**config.mk**
```make
export PLATFORM = asap7
export DESIGN_NAME = ex_dp_arbiter
export DESIGN_NICKNAME = d
export VERILOG_FILES = /design/src/rtl/ex_arb_pkg.sv /design/src/rtl/ex_rr_picker.sv /design/src/rtl/ex_dp_arbiter.sv
export SDC_FILE = /design/constraint.sdc
export NUM_CORES = 1
export LEC_CHECK = 0
export BUFFER_PORTS_ARGS = -buffer_cell BUFx2_ASAP7_75t_R
export CORE_ASPECT_RATIO = 0.9
export CORE_UTILIZATION = 30
export CORNER = TC
export CTS_CLUSTER_DIAMETER = 50
export CTS_CLUSTER_SIZE = 20
export DETAILED_ROUTE_END_ITERATION = 10
export GPL_TIMING_DRIVEN = 0
export PLACE_DENSITY = 0.65
export SYNTH_ARGS = -nofsm -noshare
export SYNTH_HDL_FRONTEND = slang
export SYNTH_SLANG_ARGS = --single-unit
```
**constraint.sdc**
```tcl
# times in ps, capacitances in fF
create_clock -name clk -period 600 [get_ports clk]
set_input_delay 90 -clock clk [delete_from_list [all_inputs] [get_ports clk]]
set_output_delay 90 -clock clk [all_outputs]
set_load 5 [all_outputs]
```
**src/rtl/ex_arb_pkg.sv**
```systemverilog
// Shared state encoding, default widths and a width helper for the datapath arbiter slice.
package ex_arb_pkg;

    localparam int N_REQ_DEF   = 4;
    localparam int DATA_W_DEF  = 32;
    localparam int TIMEOUT_DEF = 15;

    typedef enum logic [1:0] {
        IDLE  = 2'd0,
        ISSUE = 2'd1,
        WAIT  = 2'd2,
        RESP  = 2'd3
    } state_t;

    // Bits needed to index 'value' distinct items (value >= 2).
    function automatic int clog2(input int value);
        int result;
        result = 0;
        while ((1 << result) < value) result++;
        return result;
    endfunction

endpackage

```
**src/rtl/ex_rr_picker.sv**
```systemverilog
// Round-robin selector: rotate requests so rr_ptr is at bit 0, take the lowest set bit,
// then rotate the winner back to its absolute index.
module ex_rr_picker
    import ex_arb_pkg::*;
#(
    parameter  int N_REQ = N_REQ_DEF,
    localparam int IDX_W = clog2(N_REQ)
) (
    input  logic [N_REQ-1:0] req,
    input  logic [IDX_W-1:0] rr_ptr,
    output logic [N_REQ-1:0] grant,
    output logic [IDX_W-1:0] index,
    output logic             any
);

    logic [2*N_REQ-1:0] doubled;
    logic [N_REQ-1:0]   rotated;
    logic [IDX_W-1:0]   rot_idx;
    logic [IDX_W:0]     sum;

    // NOTE: every variable gets a default at the top of always_comb so no path leaves it unassigned (no latch).
    always_comb begin
        doubled = {req, req};
        rotated = doubled[rr_ptr +: N_REQ];
        any     = |req;
        rot_idx = '0;
        for (int i = N_REQ - 1; i >= 0; i--) begin
            if (rotated[i]) rot_idx = IDX_W'(i);
        end
        sum = {1'b0, rot_idx} + {1'b0, rr_ptr};
        if (sum >= (IDX_W + 1)'(N_REQ)) sum = sum - (IDX_W + 1)'(N_REQ);
        index = sum[IDX_W-1:0];
        grant = any ? (N_REQ'(1) << index) : '0;
    end

endmodule

```
**src/rtl/ex_dp_arbiter.sv**
```systemverilog
// Round-robin arbiter sharing one ce/data_valid datapath among N_REQ requesters,
// with a bounded wait for the result and a timeout error response.
module ex_dp_arbiter
    import ex_arb_pkg::*;
#(
    parameter  int N_REQ   = N_REQ_DEF,
    parameter  int DATA_W  = DATA_W_DEF,
    parameter  int TIMEOUT = TIMEOUT_DEF,
    localparam int IDX_W   = clog2(N_REQ)
) (
    input  logic                    clk,
    input  logic                    rst,
    input  logic [N_REQ-1:0]        req_valid,
    input  logic [N_REQ*DATA_W-1:0] req_data,
    output logic [N_REQ-1:0]        req_ready,
    output logic [N_REQ-1:0]        rsp_valid,
    output logic [DATA_W-1:0]       rsp_data,
    output logic                    rsp_err,
    output logic                    dp_ce,
    output logic [DATA_W-1:0]       dp_data_in,
    input  logic                    dp_data_valid,
    input  logic [DATA_W-1:0]       dp_data_out,
    output logic                    busy,
    output logic [IDX_W-1:0]        grant_id,
    output logic                    err_sticky
);

    localparam int               CNT_W     = clog2(TIMEOUT + 1);
    localparam logic [CNT_W-1:0] CNT_LIMIT = CNT_W'(TIMEOUT);
    localparam logic [IDX_W-1:0] LAST_IDX  = IDX_W'(N_REQ - 1);

    state_t           state, state_next;
    logic [IDX_W-1:0] rr_ptr;
    logic [CNT_W-1:0] wait_cnt;
    logic [N_REQ-1:0] pick_grant;
    logic [IDX_W-1:0] pick_index;
    logic             pick_any;
    logic             timed_out;

    ex_rr_picker #(.N_REQ(N_REQ)) u_picker (
        .req    (req_valid),
        .rr_ptr (rr_ptr),
        .grant  (pick_grant),
        .index  (pick_index),
        .any    (pick_any)
    );

    // Gated with rst so nothing is offered while the block is held in reset.
    assign req_ready = (state == IDLE && rst) ? pick_grant : '0;
    assign dp_ce     = (state == ISSUE);
    assign busy      = (state != IDLE);
    assign timed_out = (state == WAIT) && !dp_data_valid && (wait_cnt == CNT_LIMIT);

    always_comb begin
        state_next = state;
        case (state)
            IDLE:    if (pick_any) state_next = ISSUE;
            ISSUE:   state_next = dp_data_valid ? RESP : WAIT;
            WAIT:    if (dp_data_valid || timed_out) state_next = RESP;
            RESP:    state_next = IDLE;
            default: state_next = IDLE;
        endcase
    end

    // NOTE: clocked state uses non-blocking assignments so every flop samples pre-edge values.
    always_ff @(posedge clk or negedge rst) begin
        if (!rst) state <= IDLE;
        else      state <= state_next;
    end

    always_ff @(posedge clk or negedge rst) begin
        if (!rst) begin
            rr_ptr     <= '0;
            wait_cnt   <= '0;
            grant_id   <= '0;
            dp_data_in <= '0;
            rsp_valid  <= '0;
            rsp_data   <= '0;
            rsp_err    <= 1'b0;
            err_sticky <= 1'b0;
        end else begin
            rsp_valid <= (state_next == RESP) ? (N_REQ'(1) << grant_id) : '0;
            case (state)
                IDLE: begin
                    if (pick_any) begin
                        grant_id   <= pick_index;
                        dp_data_in <= req_data[pick_index*DATA_W +: DATA_W];
                    end
                end
                ISSUE: begin
                    wait_cnt <= CNT_W'(1);
                    if (dp_data_valid) begin
                        rsp_data <= dp_data_out;
                        rsp_err  <= 1'b0;
                    end
                end
                WAIT: begin
                    // A result arriving on the limit cycle still wins over the timeout.
                    if (dp_data_valid) begin
                        rsp_data <= dp_data_out;
                        rsp_err  <= 1'b0;
                    end else if (timed_out) begin
                        rsp_data   <= '0;
                        rsp_err    <= 1'b1;
                        err_sticky <= 1'b1;
                    end else begin
                        wait_cnt <= wait_cnt + 1'b1;
                    end
                end
                RESP: begin
                    rr_ptr <= (grant_id == LAST_IDX) ? '0 : grant_id + 1'b1;
                end
                default: ;
            endcase
        end
    end

endmodule

```
**Yosys cells after proc, flatten, opt, wreduce, memory -nomap -nowiden**

Cells that the tools add are included.

- Register bits after elaboration: 80
- Output and inout bits: 78
- Logic and storage cells: 66
- Input port bits: 167

- Equal/unequal tests: 10
- Reductions and logical operators: 13
- Order comparisons: 1
- Muxes and demuxes: 24
- Add/subtract/negate cells: 4
- Bitwise logic cells: 1
- Shift operators: 4

Operator list:

| kind | number |
|---|---|
| 128-bit by 8-bit variable part select with 32-bit output | 1 |
| 32-bit 2-to-1 mux | 3 |
| 32-bit one-hot mux with 2 select lines | 1 |
| 4-bit 2-to-1 mux | 5 |
| 2-bit 2-to-1 mux | 8 |
| 3-bit AND reduction | 3 |
| 2-bit equality test (second input constant) | 4 |
| 2-bit one-hot mux with 4 select lines | 1 |
| 4-bit one-hot mux with 2 select lines | 1 |
| 8-bit by 3-bit variable part select with 4-bit output | 1 |
| 1-bit by 2-bit left shift with 4-bit output (first input constant) | 2 |
| 4-bit by 1-bit adder with 4-bit output (second input constant) | 1 |
| 4-bit equality test (second input constant) | 1 |
| 1-bit 2-to-1 mux | 4 |
| 2-bit inequality test (second input constant) | 2 |
| 2-bit nonzero test | 2 |
| 4-bit OR reduction | 1 |
| 2-bit by 2-bit adder with 3-bit output | 1 |
| 3-bit greater-or-equal comparator (second input constant) | 1 |
| 1-bit logical AND | 3 |
| 3-bit inequality test (second input constant) | 1 |
| 2-bit by 1-bit adder with 2-bit output (second input constant) | 1 |
| 2-bit by 1-bit equality test with 1-bit output (second input constant) | 1 |
| 2-bit logical NOT | 1 |
| other kinds (7) | 7 |

**Longest topological paths before layout**

Gate-level depths: netlist of the first run.

- Word-level depth: 11
- Gate-level depth with buffers: 9
- Gate-level depth less buffers: 6

**Cells and area by module**

A second synthesis of the first run with hierarchy kept.

- Cells, all modules: 606
- Area, all modules: 75.204 um^2

By module, submodules not included:

| module | area an instance (um^2) | cells an instance | instances | sequential area each (um^2) |
|---|---|---|---|---|
| ex_dp_arbiter | 71.734 | 572 | 1 | 30.326 |
| ex_rr_picker | 3.470 | 34 | 1 | 0.000 |

**Worst setup path after synthesis of the first run**

OpenSTA, ideal clock, no wires.

- Path type: in2out
- Start point: in req_valid[0]
- End point: out req_ready[3]
- Data required time: 510.0 ps
- Buffers on the path: 4
- Path slack: 186.6 ps
- Stages: 8
- Data arrival time: 323.4 ps
- Cells stage by stage: BUFx6f OR2x2 AO32x1 AOI221x1 BUFx3 BUFx3 BUFx3 AND4x1

- Longest elaborated chain between the ends: 11
- Elaborated cells between the ends (all ways): 13
- Those cells by class: add/sub (2); order compare (1); shift (2); mux (7); reduce/logical (1)

RTL lines:

| element | line | RTL |
|---|---|---|
| start: declaration | ex_dp_arbiter.sv:13 | `input logic [N_REQ-1:0] req_valid,` |
| 8-bit by 3-bit variable part select with 4-bit output | ex_rr_picker.sv:24 | `rotated = doubled[rr_ptr +: N_REQ];` |
| 2-bit 2-to-1 mux (4 in a row) | ex_rr_picker.sv:28 | `if (rotated[i]) rot_idx = IDX_W'(i);` |
| 2-bit by 2-bit adder with 3-bit output | ex_rr_picker.sv:30 | `sum = {1'b0, rot_idx} + {1'b0, rr_ptr};` |
| 3-bit greater-or-equal comparator / 2-bit by 1-bit subtractor with 2-bit output (equally long branches) | ex_rr_picker.sv:31 | `if (sum >= (IDX_W + 1)'(N_REQ)) sum = sum - (IDX_W + 1)'(N_REQ);` |
| 2-bit 2-to-1 mux | ex_rr_picker.sv:31 |  |
| 1-bit by 2-bit left shift with 4-bit output | ex_rr_picker.sv:33 | `grant = any ? (N_REQ'(1) << index) : '0;` |
| 4-bit 2-to-1 mux (*) | ex_rr_picker.sv:33 |  |
| 4-bit 2-to-1 mux (*) | ex_dp_arbiter.sv:49 | `assign req_ready = (state == IDLE && rst) ? pick_grant : '0;` |
| end: declaration | ex_dp_arbiter.sv:15 | `output logic [N_REQ-1:0] req_ready,` |

Mark *: on every way between the ends. The rest lies on a longest branch, timed or not.

**Final worst setup path of the first run**

- Start point: reg rr_ptr[1]
- End point: out req_ready[3]

- Longest elaborated chain between the ends: 11
- Elaborated cells between the ends (all ways): 12
- Those cells by class: add/sub (2); order compare (1); shift (2); mux (7)

RTL lines:

| element | line | RTL |
|---|---|---|
| start: declaration | ex_dp_arbiter.sv:33 | `logic [IDX_W-1:0] rr_ptr;` |
| start signal: assignment | ex_dp_arbiter.sv:111 | `rr_ptr <= (grant_id == LAST_IDX) ? '0 : grant_id + 1'b1;` |
| 8-bit by 3-bit variable part select with 4-bit output | ex_rr_picker.sv:24 |  |
| 2-bit 2-to-1 mux (4 in a row) | ex_rr_picker.sv:28 |  |
| 2-bit by 2-bit adder with 3-bit output (*) | ex_rr_picker.sv:30 |  |
| 3-bit greater-or-equal comparator / 2-bit by 1-bit subtractor with 2-bit output (equally long branches) | ex_rr_picker.sv:31 |  |
| 2-bit 2-to-1 mux (*) | ex_rr_picker.sv:31 |  |
| 1-bit by 2-bit left shift with 4-bit output (*) | ex_rr_picker.sv:33 |  |
| 4-bit 2-to-1 mux (*) | ex_rr_picker.sv:33 |  |
| 4-bit 2-to-1 mux (*) | ex_dp_arbiter.sv:49 |  |

Marks and branches as above.

==> impl_metrics.toml, run 1 <==
[status]
status = "completed"

[global_route]
grt_pass1_wl_um = 3049
grt_most_used_layer = "M2"
grt_pass1_vias = 5853
overflow = 0
globalRouteTotalUtil = 0.08010
grt_max_degree = 45
grtUsagem2 = 0.1747
use_m4 = 0.03161
use_m3 = 0.1360

[synth]
syn-cell-area_um2 = 70.58
synth.top_cells.by_area = "DFFASRHQNx1, AND2x2, AO21x1"
syn-mean-instance-area_um2 = 0.1342
ys_types = 29
synth-seq-cells = 80
synthDominantCellAreaShare = 0.4297
ys_warn_count = 1
yosys.area.top_type = "DFFASRHQNx1"
ys_seq_area_frac = 0.4297
syn_inst = 526

[place]
place_inst = 954
io_buffers = 242
hpwl_um = 1598
gp_congestion = 0.5546
placed_cell_area_um2 = 95.22

[hold_path]
hold_path.class = "primary input to async pin"

[setup_path]
cp-start-kind = "register"
worst-r2r-setup-slack_ps = 261
critPathMostFrequentCell = "BUFx3"
crit_arrival_ps = 392
r2r-start = "wait_cnt[0]$_DFFE_PN0P_"
startpoint = "rr_ptr[1]$_DFFE_PN0P_"
slowest_delay_ps = 59
crit_family = "buffers and inverters"
cp_slowest_cell = "DFFASRHQNx1"
critPathKind = "register to output port"
path_cells = "BUFx3, INVx2, AO32x1, AOI221x1, BUFx3, BUFx3, BUFx3, AND4x1, BUFx2"
worstPathMaxFanout = 10
path_buf_inv = 6
critPathCaptureType = "output port"
worstPathRequired_ps = 510

[clock_tree]
cts.sinks = 80
holdBufCountCts = 0
postCtsResizedCells = 0
insertion_delay_ps = 66
cts_tree = "built"
h-tree-depth = 3
post_cts.repair.setup_buffers = 0
root_buffer = "BUFx4"
cts.clk_slew.worst_paths_ps = 29
cts.path.max_buffers = 2
cts-buffers-inserted = 9

[sta]
tns_ps = 0
slew_viol_final = 0
rsz0062_at_grt = "false"
max-slew-margin-rel = 0.5396
clock.fmax_mhz = 2073
finalSetupViolCount = 0
fin_skew_ps = 4.457
hold_violations = 0
tightest_slew_ps = 147.3
period_minus_slack_ps = 482.4
layout_worst_path_cycle_share = 0.8040

[drt]
wl_m2_um = 751
route.detailed.wl_per_inst_um = 2.086
m4WireLength_um = 206
m3_length_um = 833
vias = 6212
route.detailed.drc = 0
drtPass1Iterations = 4
dr.first_iter.drc_count = 139
ant_nets = 0
totalWireLength_um = 2023
via_per_inst = 6.404

[die]
fp.dieH_um = 16.55
row_count = 53
die_area_um2 = 300.7
ios = 245
start_util = 0.3065
core_area_um2 = 230.3
fp.dieW_um = 18.17

[final_layout]
stdcell_count = 970
syn_to_final_growth_pct = 37.80
final_common_cell = "BUFx2"
antenna_cells = 0
drive_above_1_share = 0.4850
stdcell_area_um2 = 97.26
final_cell_mix = "BUFx2, INVx1, AND2x2, DFFASRHQNx1, TIEHIx1"
finalNetCount = 1026

[power]
power_leakage_nw = 67.04
ir_drop_mv = 3.208
p_per_area_nw_per_um2 = 10740

[flow_run]
cap_violations = 0
[report_power, final]
group | leakage (nW) | total [W] | internal [W] | switching (W)
logic | 51.5 | 0.000660 | 0.000276 | 0.000383
registers | 13.6 | 0.000285 | 0.000254 | 0.0000311
clock network | 1.92 | 0.000100 | 0.0000353 | 0.0000647
total | 67.0 | 0.00104 | 0.000565 | 0.000479
[sequential cells by signal, indices dropped and copies added, names as in the netlist]
name / count
err_sticky: 1
state: 2
dp_data_in: 32
rsp_data: 32
grant_id: 2
rr_ptr: 2
rsp_valid: 4
wait_cnt: 4
rsp_err: 1
[layer usage]
metal  vias to the layer above  part of all wire
M7                           -                 0
M6                           6                 0
M5                           6              0.11
M4                         197              0.10
M3                         391              0.41
M2                        3237              0.37
M1                        2375                 -
[layout make-up]
type / count / area, µm²
Buffer: 42 / 3.397
Inverter: 83 / 3.645
Tie cell: 80 / 3.499
Multi-Input combinational cell: 320 / 33.17
Clock buffer: 10 / 0.9914
Sequential cell: 80 / 30.33
Fill cell: 1275 / 133.0
Timing Repair Buffer: 243 / 18.09
Tap cell: 106 / 3.091
Clock inverter: 6 / 1.050
[per-stage QoR]
step	utilization	power [W]	worst slack [ps]	hold slack (ps)
floorplan	-	0.0007937	186.6	53.77
global placement	0.4115	0.0009504	133.0	55.13
detailed placement	0.4135	0.0009540	146.2	55.43
CTS	0.4224	0.001053	113.0	35.85
global route	0.4224	0.001087	95.29	32.53
finish	0.4224	0.001044	117.6	33.88
[kinds of logic after synthesis]
group,share of synthesized area
AOI/OAI and AO/OA,0.2820
and+or+nand+nor,0.1857
buffers and inverters,0.09977
DFF,0.4297
xor gates and xnor gates,0.002272
other,0.0006197
[worst paths after layout]
check,endpoint,cells past startpoint
min reg2reg,err_sticky$_DFFE_PN0P_,1
min in group clk,rsp_data[16]$_DFFE_PN0P_,3
max reg2reg,rsp_data[26]$_DFFE_PN0P_,9
min,dp_data_in[19]$_DFFE_PN0P_,1
max,req_ready[3],9
max in group asynchronous,rsp_valid[3]$_DFF_PN0_,2
[synthesized netlist by cell type]
cell type and instances:
DFFASRHQNx1 80, TIEHIx1 1, AND3x1 37, AOI211x1 9
BUFx6f 2, OAI22x1 1, AO32x1 2, AOI221x1 10
OR3x1 6, AND2x2 80, NAND2x1 9, BUFx2 27
AO221x1 24, OA211x2 23, AOI22x1 2, OAI21x1 2
BUFx3 13, AO221x2 1, AOI21x1 15, AND4x1 4
XOR2x2 1, INVx2 1, OR4x1 1, NOR2x1 8
INVx1 82, AO21x1 71, OR2x2 4, AO22x1 2
OA21x2 8
No activity file was read; power rests on OpenSTA's default activity.
==> run 2, diff against run 1 <==
- ABC_AREA: not set -> 1
- PLACE_DENSITY: 0.65 -> 0.63
- clock period: 600 -> 460 ps (I/O delays scaled with it)
==> run 2 against run 1 <==
Global-route usage rose by 0.22 points. Register-to-register slack got worse by 230 ps. The run now ends with negative setup slack unresolved. Via count rose by 17%. Sequential power rose by 34%. Die area rose by 21%. Count of clock-buffer cells in the layout did not move. Clock skew fell by 0.34 ps. Worst hold slack got worse by 25 ps.
==> impl_metrics.toml, run 2 <==
[status]
status = "finished, violations left"
violations = "negative setup slack"

[synth]
synth-seq-cells = 80
synthDominantCellAreaShare = 0.3470
async_flop_share = 1.000
syn-cell-area_um2 = 87.39
syn-mean-instance-area_um2 = 0.1280
yosys.area.top_type = "DFFASRHQNx1"
ys_types = 27
ys_warn_count = 1
yosysMostFrequentCell = "INVx1"
synth_flop_cell = "DFFASRHQNx1"
syn_inst = 683
synth.top_cells.by_area = "DFFASRHQNx1, OAI21x1, NAND3x1"
ys_seq_area_frac = 0.3470
synth_common_cells = "INVx1, OAI21x1, DFFASRHQNx1"

[place]
hpwl_um = 1946
io_buffers = 244
gp_congestion = 0.5631
post-place-ws_ps = 3.831

[final_layout]
finalNetCount = 1199
register_area_um2 = 30.33
drive_above_1_share = 0.3645
fillers = 1526
syn_to_final_growth_pct = 33.80
final_cell_mix = "BUFx2, INVx1, OAI21x1, DFFASRHQNx1, TIEHIx1"
final_common_cell = "BUFx2"
multiInputGateArea_um2 = 48.10
reg_top3 = "dp_data_in x32, rsp_data x32"
antenna_cells = 0

[setup_path]
critPathMostFrequentCell = "BUFx3"
crit_family = "simple AND/OR/NAND/NOR gates"
worstPathMaxFanout = 5
path_cells = "BUFx3, BUFx6f, AND2x4, OAI21x1, NAND2x2, AOI21x1, AND2x2, NOR2x2, XOR2x2, AND4x1, BUFx3"
crit_arrival_ps = 399
worstPathRequired_ps = 391
path_buf_inv = 3
cp-start-kind = "register"
cp_slowest_cell = "DFFASRHQNx1"
slowest_delay_ps = 69
critPathCaptureType = "output port"
worst-r2r-setup-slack_ps = 36
critPathKind = "register to output port"

[global_route]
grt_pass1_wl_um = 3759
overflow = 0
grt_pass1_vias = 7026
globalRouteTotalUtil = 0.08225
grt_max_degree = 41

[clock_tree]
cts_tree = "built"
cts-buffers-inserted = 9
insertion_delay_ps = 66
h-tree-depth = 3
cts.clk_slew.worst_paths_ps = 28
cts.sinks = 80
root_buffer = "BUFx4"
cts.path.max_buffers = 2

[drt]
drtPass1Iterations = 3
vias = 7291
ant_nets = 0
via_per_inst = 6.313
route.detailed.drc = 0
totalWireLength_um = 2447
dr.first_iter.drc_count = 153
route.detailed.wl_per_inst_um = 2.119

[die]
ios = 245
die_area_um2 = 363.6
fp.dieW_um = 19.99
core_area_um2 = 285.6
fp.dieH_um = 18.19
start_util = 0.3060
row_count = 59

[hold_path]
hold_path.class = "primary input to async pin"

[sta]
whs_ps = 9.168
worst_slack_ps = -7.874
max-slew-margin-rel = 0.7436
slew_viol_final = 0
layout_worst_path_cycle_share = 1.017
tightest_slew_ps = 82.06
clock.fmax_mhz = 2137
hold_violations = 0
period_minus_slack_ps = 467.9
rsz0062_at_grt = "true"
fin_skew_ps = 4.122
finalSetupViolCount = 3

[flow_run]
cap_violations = 0

[power]
p_per_area_nw_per_um2 = 19520
power_leakage_nw = 80.51
ir_drop_mv = 4.693
[run 2: metal layers]
metal	GRT usage	up-vias	wire (µm)
M5	0.01393	0	74
M7	0	-	0
M3	0.1432	476	1023
M6	0	0	0
M4	0.05100	85	356
M1	-	2856	-
M2	0.1971	3874	992
[run 2: where the power goes]
group          leakage, nW  internal (W)  switching (W)
logic                 64.7      0.000642        0.00112
registers             13.7      0.000345      0.0000383
clock network         2.06     0.0000506      0.0000828
[run 2: final cells by class]
cell class | count | share of cell area
Timing Repair Buffer | 265 | 0.1758
Clock inverter | 6 | 0.008728
Sequential cell | 80 | 0.2594
Multi-Input combinational cell | 445 | 0.4113
Inverter | 105 | 0.04027
Tap cell | 118 | 0.02943
Buffer | 46 | 0.03579
Tie cell | 80 | 0.02993
Clock buffer | 10 | 0.009352
[run 2: worst reg2reg max path: stages (launching register included)]
cell,delay [ps]
DFFASRHQNx1,69
BUFx12,36
BUFx12f,21
NAND2x2,12
AOI21x1,12
NOR2x1,19
AOI21x1,20
BUFx3,23
OAI21x1,24
BUFx3,53
BUFx3,58
NAND3x1,20
NAND2x1,17
AOI21x1,12
AOI21x1,14
[run 2: final timing paths]
check,startpoint,end,cells after the start
worst min register to register,err_sticky$_DFFE_PN0P_,err_sticky$_DFFE_PN0P_,2
max in group asynchronous,rst,dp_data_in[23]$_DFFE_PN0P_,4
worst min-delay path,rst,rsp_data[17]$_DFFE_PN0P_,2
worst max register to register,rr_ptr[0]$_DFFE_PN0P_,dp_data_in[13]$_DFFE_PN0P_,14
min in group clk,dp_data_out[17],rsp_data[17]$_DFFE_PN0P_,3
worst max-delay path,rr_ptr[0]$_DFFE_PN0P_,req_ready[0],11
[run 2: cell families (layout without fill, tap and decap cells)]
family                    Yosys count  in the layout  synth area share
AOI/OAI and AO/OA                 227            227            0.2818
xor gates and xnor gates            3              3          0.005506
buffers and inverters             157            432            0.1088
DFF                                80             80            0.3470
other                               1             80         0.0005005
and+or+nand+nor                   215            215            0.2564
[run 2: repair_timing]
item                                   in CTS  in global routing
setup buffers                              15                  3
pin swaps                                  14                 13
resized for setup                          25                  7
hold buffers                                1                  0
endpoints found under the hold margin      10                  0
cloned                                      0                  0
setup endpoints to repair                   4                  4
[run 2: through the flow]
| stage | area [µm²] | setup TNS (ps) | power [W] | util | instances |
|---|---|---|---|---|---|
| after global routing | 116.9 | -70.54 | 0.002383 | 0.4094 | 1155 |
| after detailed placement | 112.8 | 0 | 0.002107 | 0.3951 | 1126 |
| final | 116.9 | -8.883 | 0.002282 | 0.4094 | 1155 |
| after global placement | 112.1 | 0 | 0.002096 | 0.3924 | 1124 |
| after CTS | 116.9 | -54.65 | 0.002312 | 0.4094 | 1156 |
| after floorplan | 90.85 | 0 | 0.001807 | - | 762 |
==> run 3, diff against run 2 <==
- CORE_MARGIN: not set -> 0.5
- TNS_END_PERCENT: not set -> 50
==> run 3 against run 2 <==
Non-clock buffer count up 2. Global-route usage up 0.66 points. The flow now finishes without violations. Sequential power about the same. Core utilization about the same. Clock skew up 0.58 ps. Maximum frequency up 2.2%. Critical endpoint unchanged. Clock power about the same.
==> impl_metrics.toml, run 3 (synthesis results as in run 2) <==
[setup_path]
slowest_delay_ps = 63
worstPathRequired_ps = 391
crit_family = "buffers and inverters"
worstReg2RegEnd = "dp_data_in[13]$_DFFE_PN0P_"
cp_slowest_cell = "DFFASRHQNx1"
worst-r2r-setup-slack_ps = 52
crit_arrival_ps = 389
critPathKind = "register to output port"
critPathCaptureType = "output port"
path_buf_inv = 4
critPathMostFrequentCell = "BUFx3"
r2r_cells = 15
r2r-start = "rr_ptr[0]$_DFFE_PN0P_"
cp-start-kind = "register"
worstPathMaxFanout = 5
path_cells = "BUFx6f, BUFx12f, NAND2x2, AOI21x1, NOR2x1, OAI21x1, NAND3x1, BUFx3, XOR2x2, AND4x1, BUFx3"

[final_layout]
final_cell_mix = "BUFx2, INVx1, OAI21x1, DFFASRHQNx1, TIEHIx1"
syn_to_final_growth_pct = 33.85
drive_above_1_share = 0.3657
antenna_cells = 0
finish.utilization = 0.4096
reg_top3 = "dp_data_in x32, rsp_data x32"
final_common_cell = "BUFx2"
finalNetCount = 1201

[drt]
ant_nets = 0
via_per_inst = 6.330
totalWireLength_um = 2342
route.detailed.wl_per_inst_um = 2.024
drtPass1Iterations = 4
dr.first_iter.drc_count = 107
route.detailed.drc = 0
vias = 7324

[sta]
tightest_slew_ps = 82.37
worst_slack_ps = 2.321
finalSetupViolCount = 0
layout_worst_path_cycle_share = 0.9950
slew_viol_final = 0
period_minus_slack_ps = 457.7
rsz0062_at_grt = "true"
max-slew-margin-rel = 0.7426
hold_violations = 0
fin_skew_ps = 4.703
clock.fmax_mhz = 2185

[place]
post-place-ws_ps = 3.643
hpwl_um = 1824
gp_congestion = 0.5603
io_buffers = 244

[die]
fp.dieH_um = 17.19
fp.dieW_um = 18.99
start_util = 0.3060
core_area_um2 = 285.6
die_area_um2 = 326.5
ios = 245
row_count = 59

[power]
p_int_w = 0.001036
combPwrFrac = 0.774
clkPwrFrac = 0.059
ir_drop_mv = 5.586
net-switching-power_w = 0.001247
swShare = 0.5463
p_per_area_nw_per_um2 = 19520
power_leakage_nw = 80.33
seqPwrFrac = 0.168

[global_route]
grt_max_degree = 35
globalRouteTotalUtil = 0.08881
grt_pass1_vias = 7107
overflow = 0
grt_pass1_wl_um = 3697

[clock_tree]
root_buffer = "BUFx4"
cts.clk_slew.worst_paths_ps = 30
cts.path.max_buffers = 2
cts-buffers-inserted = 9
h-tree-depth = 3
insertion_delay_ps = 66
cts.sinks = 80
cts_tree = "built"

[hold_path]
hold_path.class = "primary input to async pin"

[flow_run]
cap_violations = 0

[status]
status = "completed"
## run 3: cell type report
class,count,area [µm²]
clock inverters,7,1.400
plain buffers,47,4.418
clock buffers,9,0.9185
repair buffers,266,20.35
fillers,1541,168.6
inverters,105,4.753
multi-input cells,445,47.87
well taps,118,3.441
tie cells,80,3.499
flip-flops and latches,80,30.33
## run 3: what timing repair did
item | in CTS | in global routing
gates cloned | 1 | 0
pin swaps | 10 | 18
resized for setup | 22 | 4
endpoints found under the hold margin | 12 | 0
endpoints found under the setup margin | 4 | 4
hold buffers | 1 | 0
setup buffers | 14 | 4
## run 3: per-stage QoR
step	total power (W)	instance area [µm²]	hold WS, ps	TNS (ps)	std cells
3_5_place_dp	0.002104	112.7	68.50	0	1126
2_1_floorplan	0.001807	90.85	47.84	0	762
5_1_grt	0.002382	117.0	11.31	-49.76	1157
3_3_place_gp	0.002094	112.1	68.11	0	1124
4_1_cts	0.002308	116.9	13.77	-17.77	1156
6_report	0.002283	117.0	15.91	0	1157
## run 3: worst max path at each step
stage                                     start            to  depth (start not counted)
after floorplan           rr_ptr[0]$_DFFE_PN0P_  req_ready[0]                         10
after global placement    rr_ptr[0]$_DFFE_PN0P_  req_ready[3]                         11
after detailed placement  rr_ptr[0]$_DFFE_PN0P_  req_ready[3]                         11
after CTS                 rr_ptr[0]$_DFFE_PN0P_  req_ready[0]                         12
after global routing      rr_ptr[0]$_DFFE_PN0P_  req_ready[2]                         11
final                     rr_ptr[0]$_DFFE_PN0P_  req_ready[0]                         11
## run 3: metal layers
metal,global-route usage,routed length (µm)
M2,0.2185,944
M3,0.1594,1002
M4,0.04557,337
M5,0.01586,58
M6,0,0
M7,0,0
## run 3: power by group through the flow
stage	Combinational [W]	Clock [W]	Sequential [W]
floorplan	0.00142	0	0.000387
finish	0.00177	0.000134	0.000382
CTS	0.00179	0.000138	0.000383
detailed placement	0.00171	0	0.000391
global route	0.00185	0.000145	0.000387
global placement	0.00170	0	0.000391
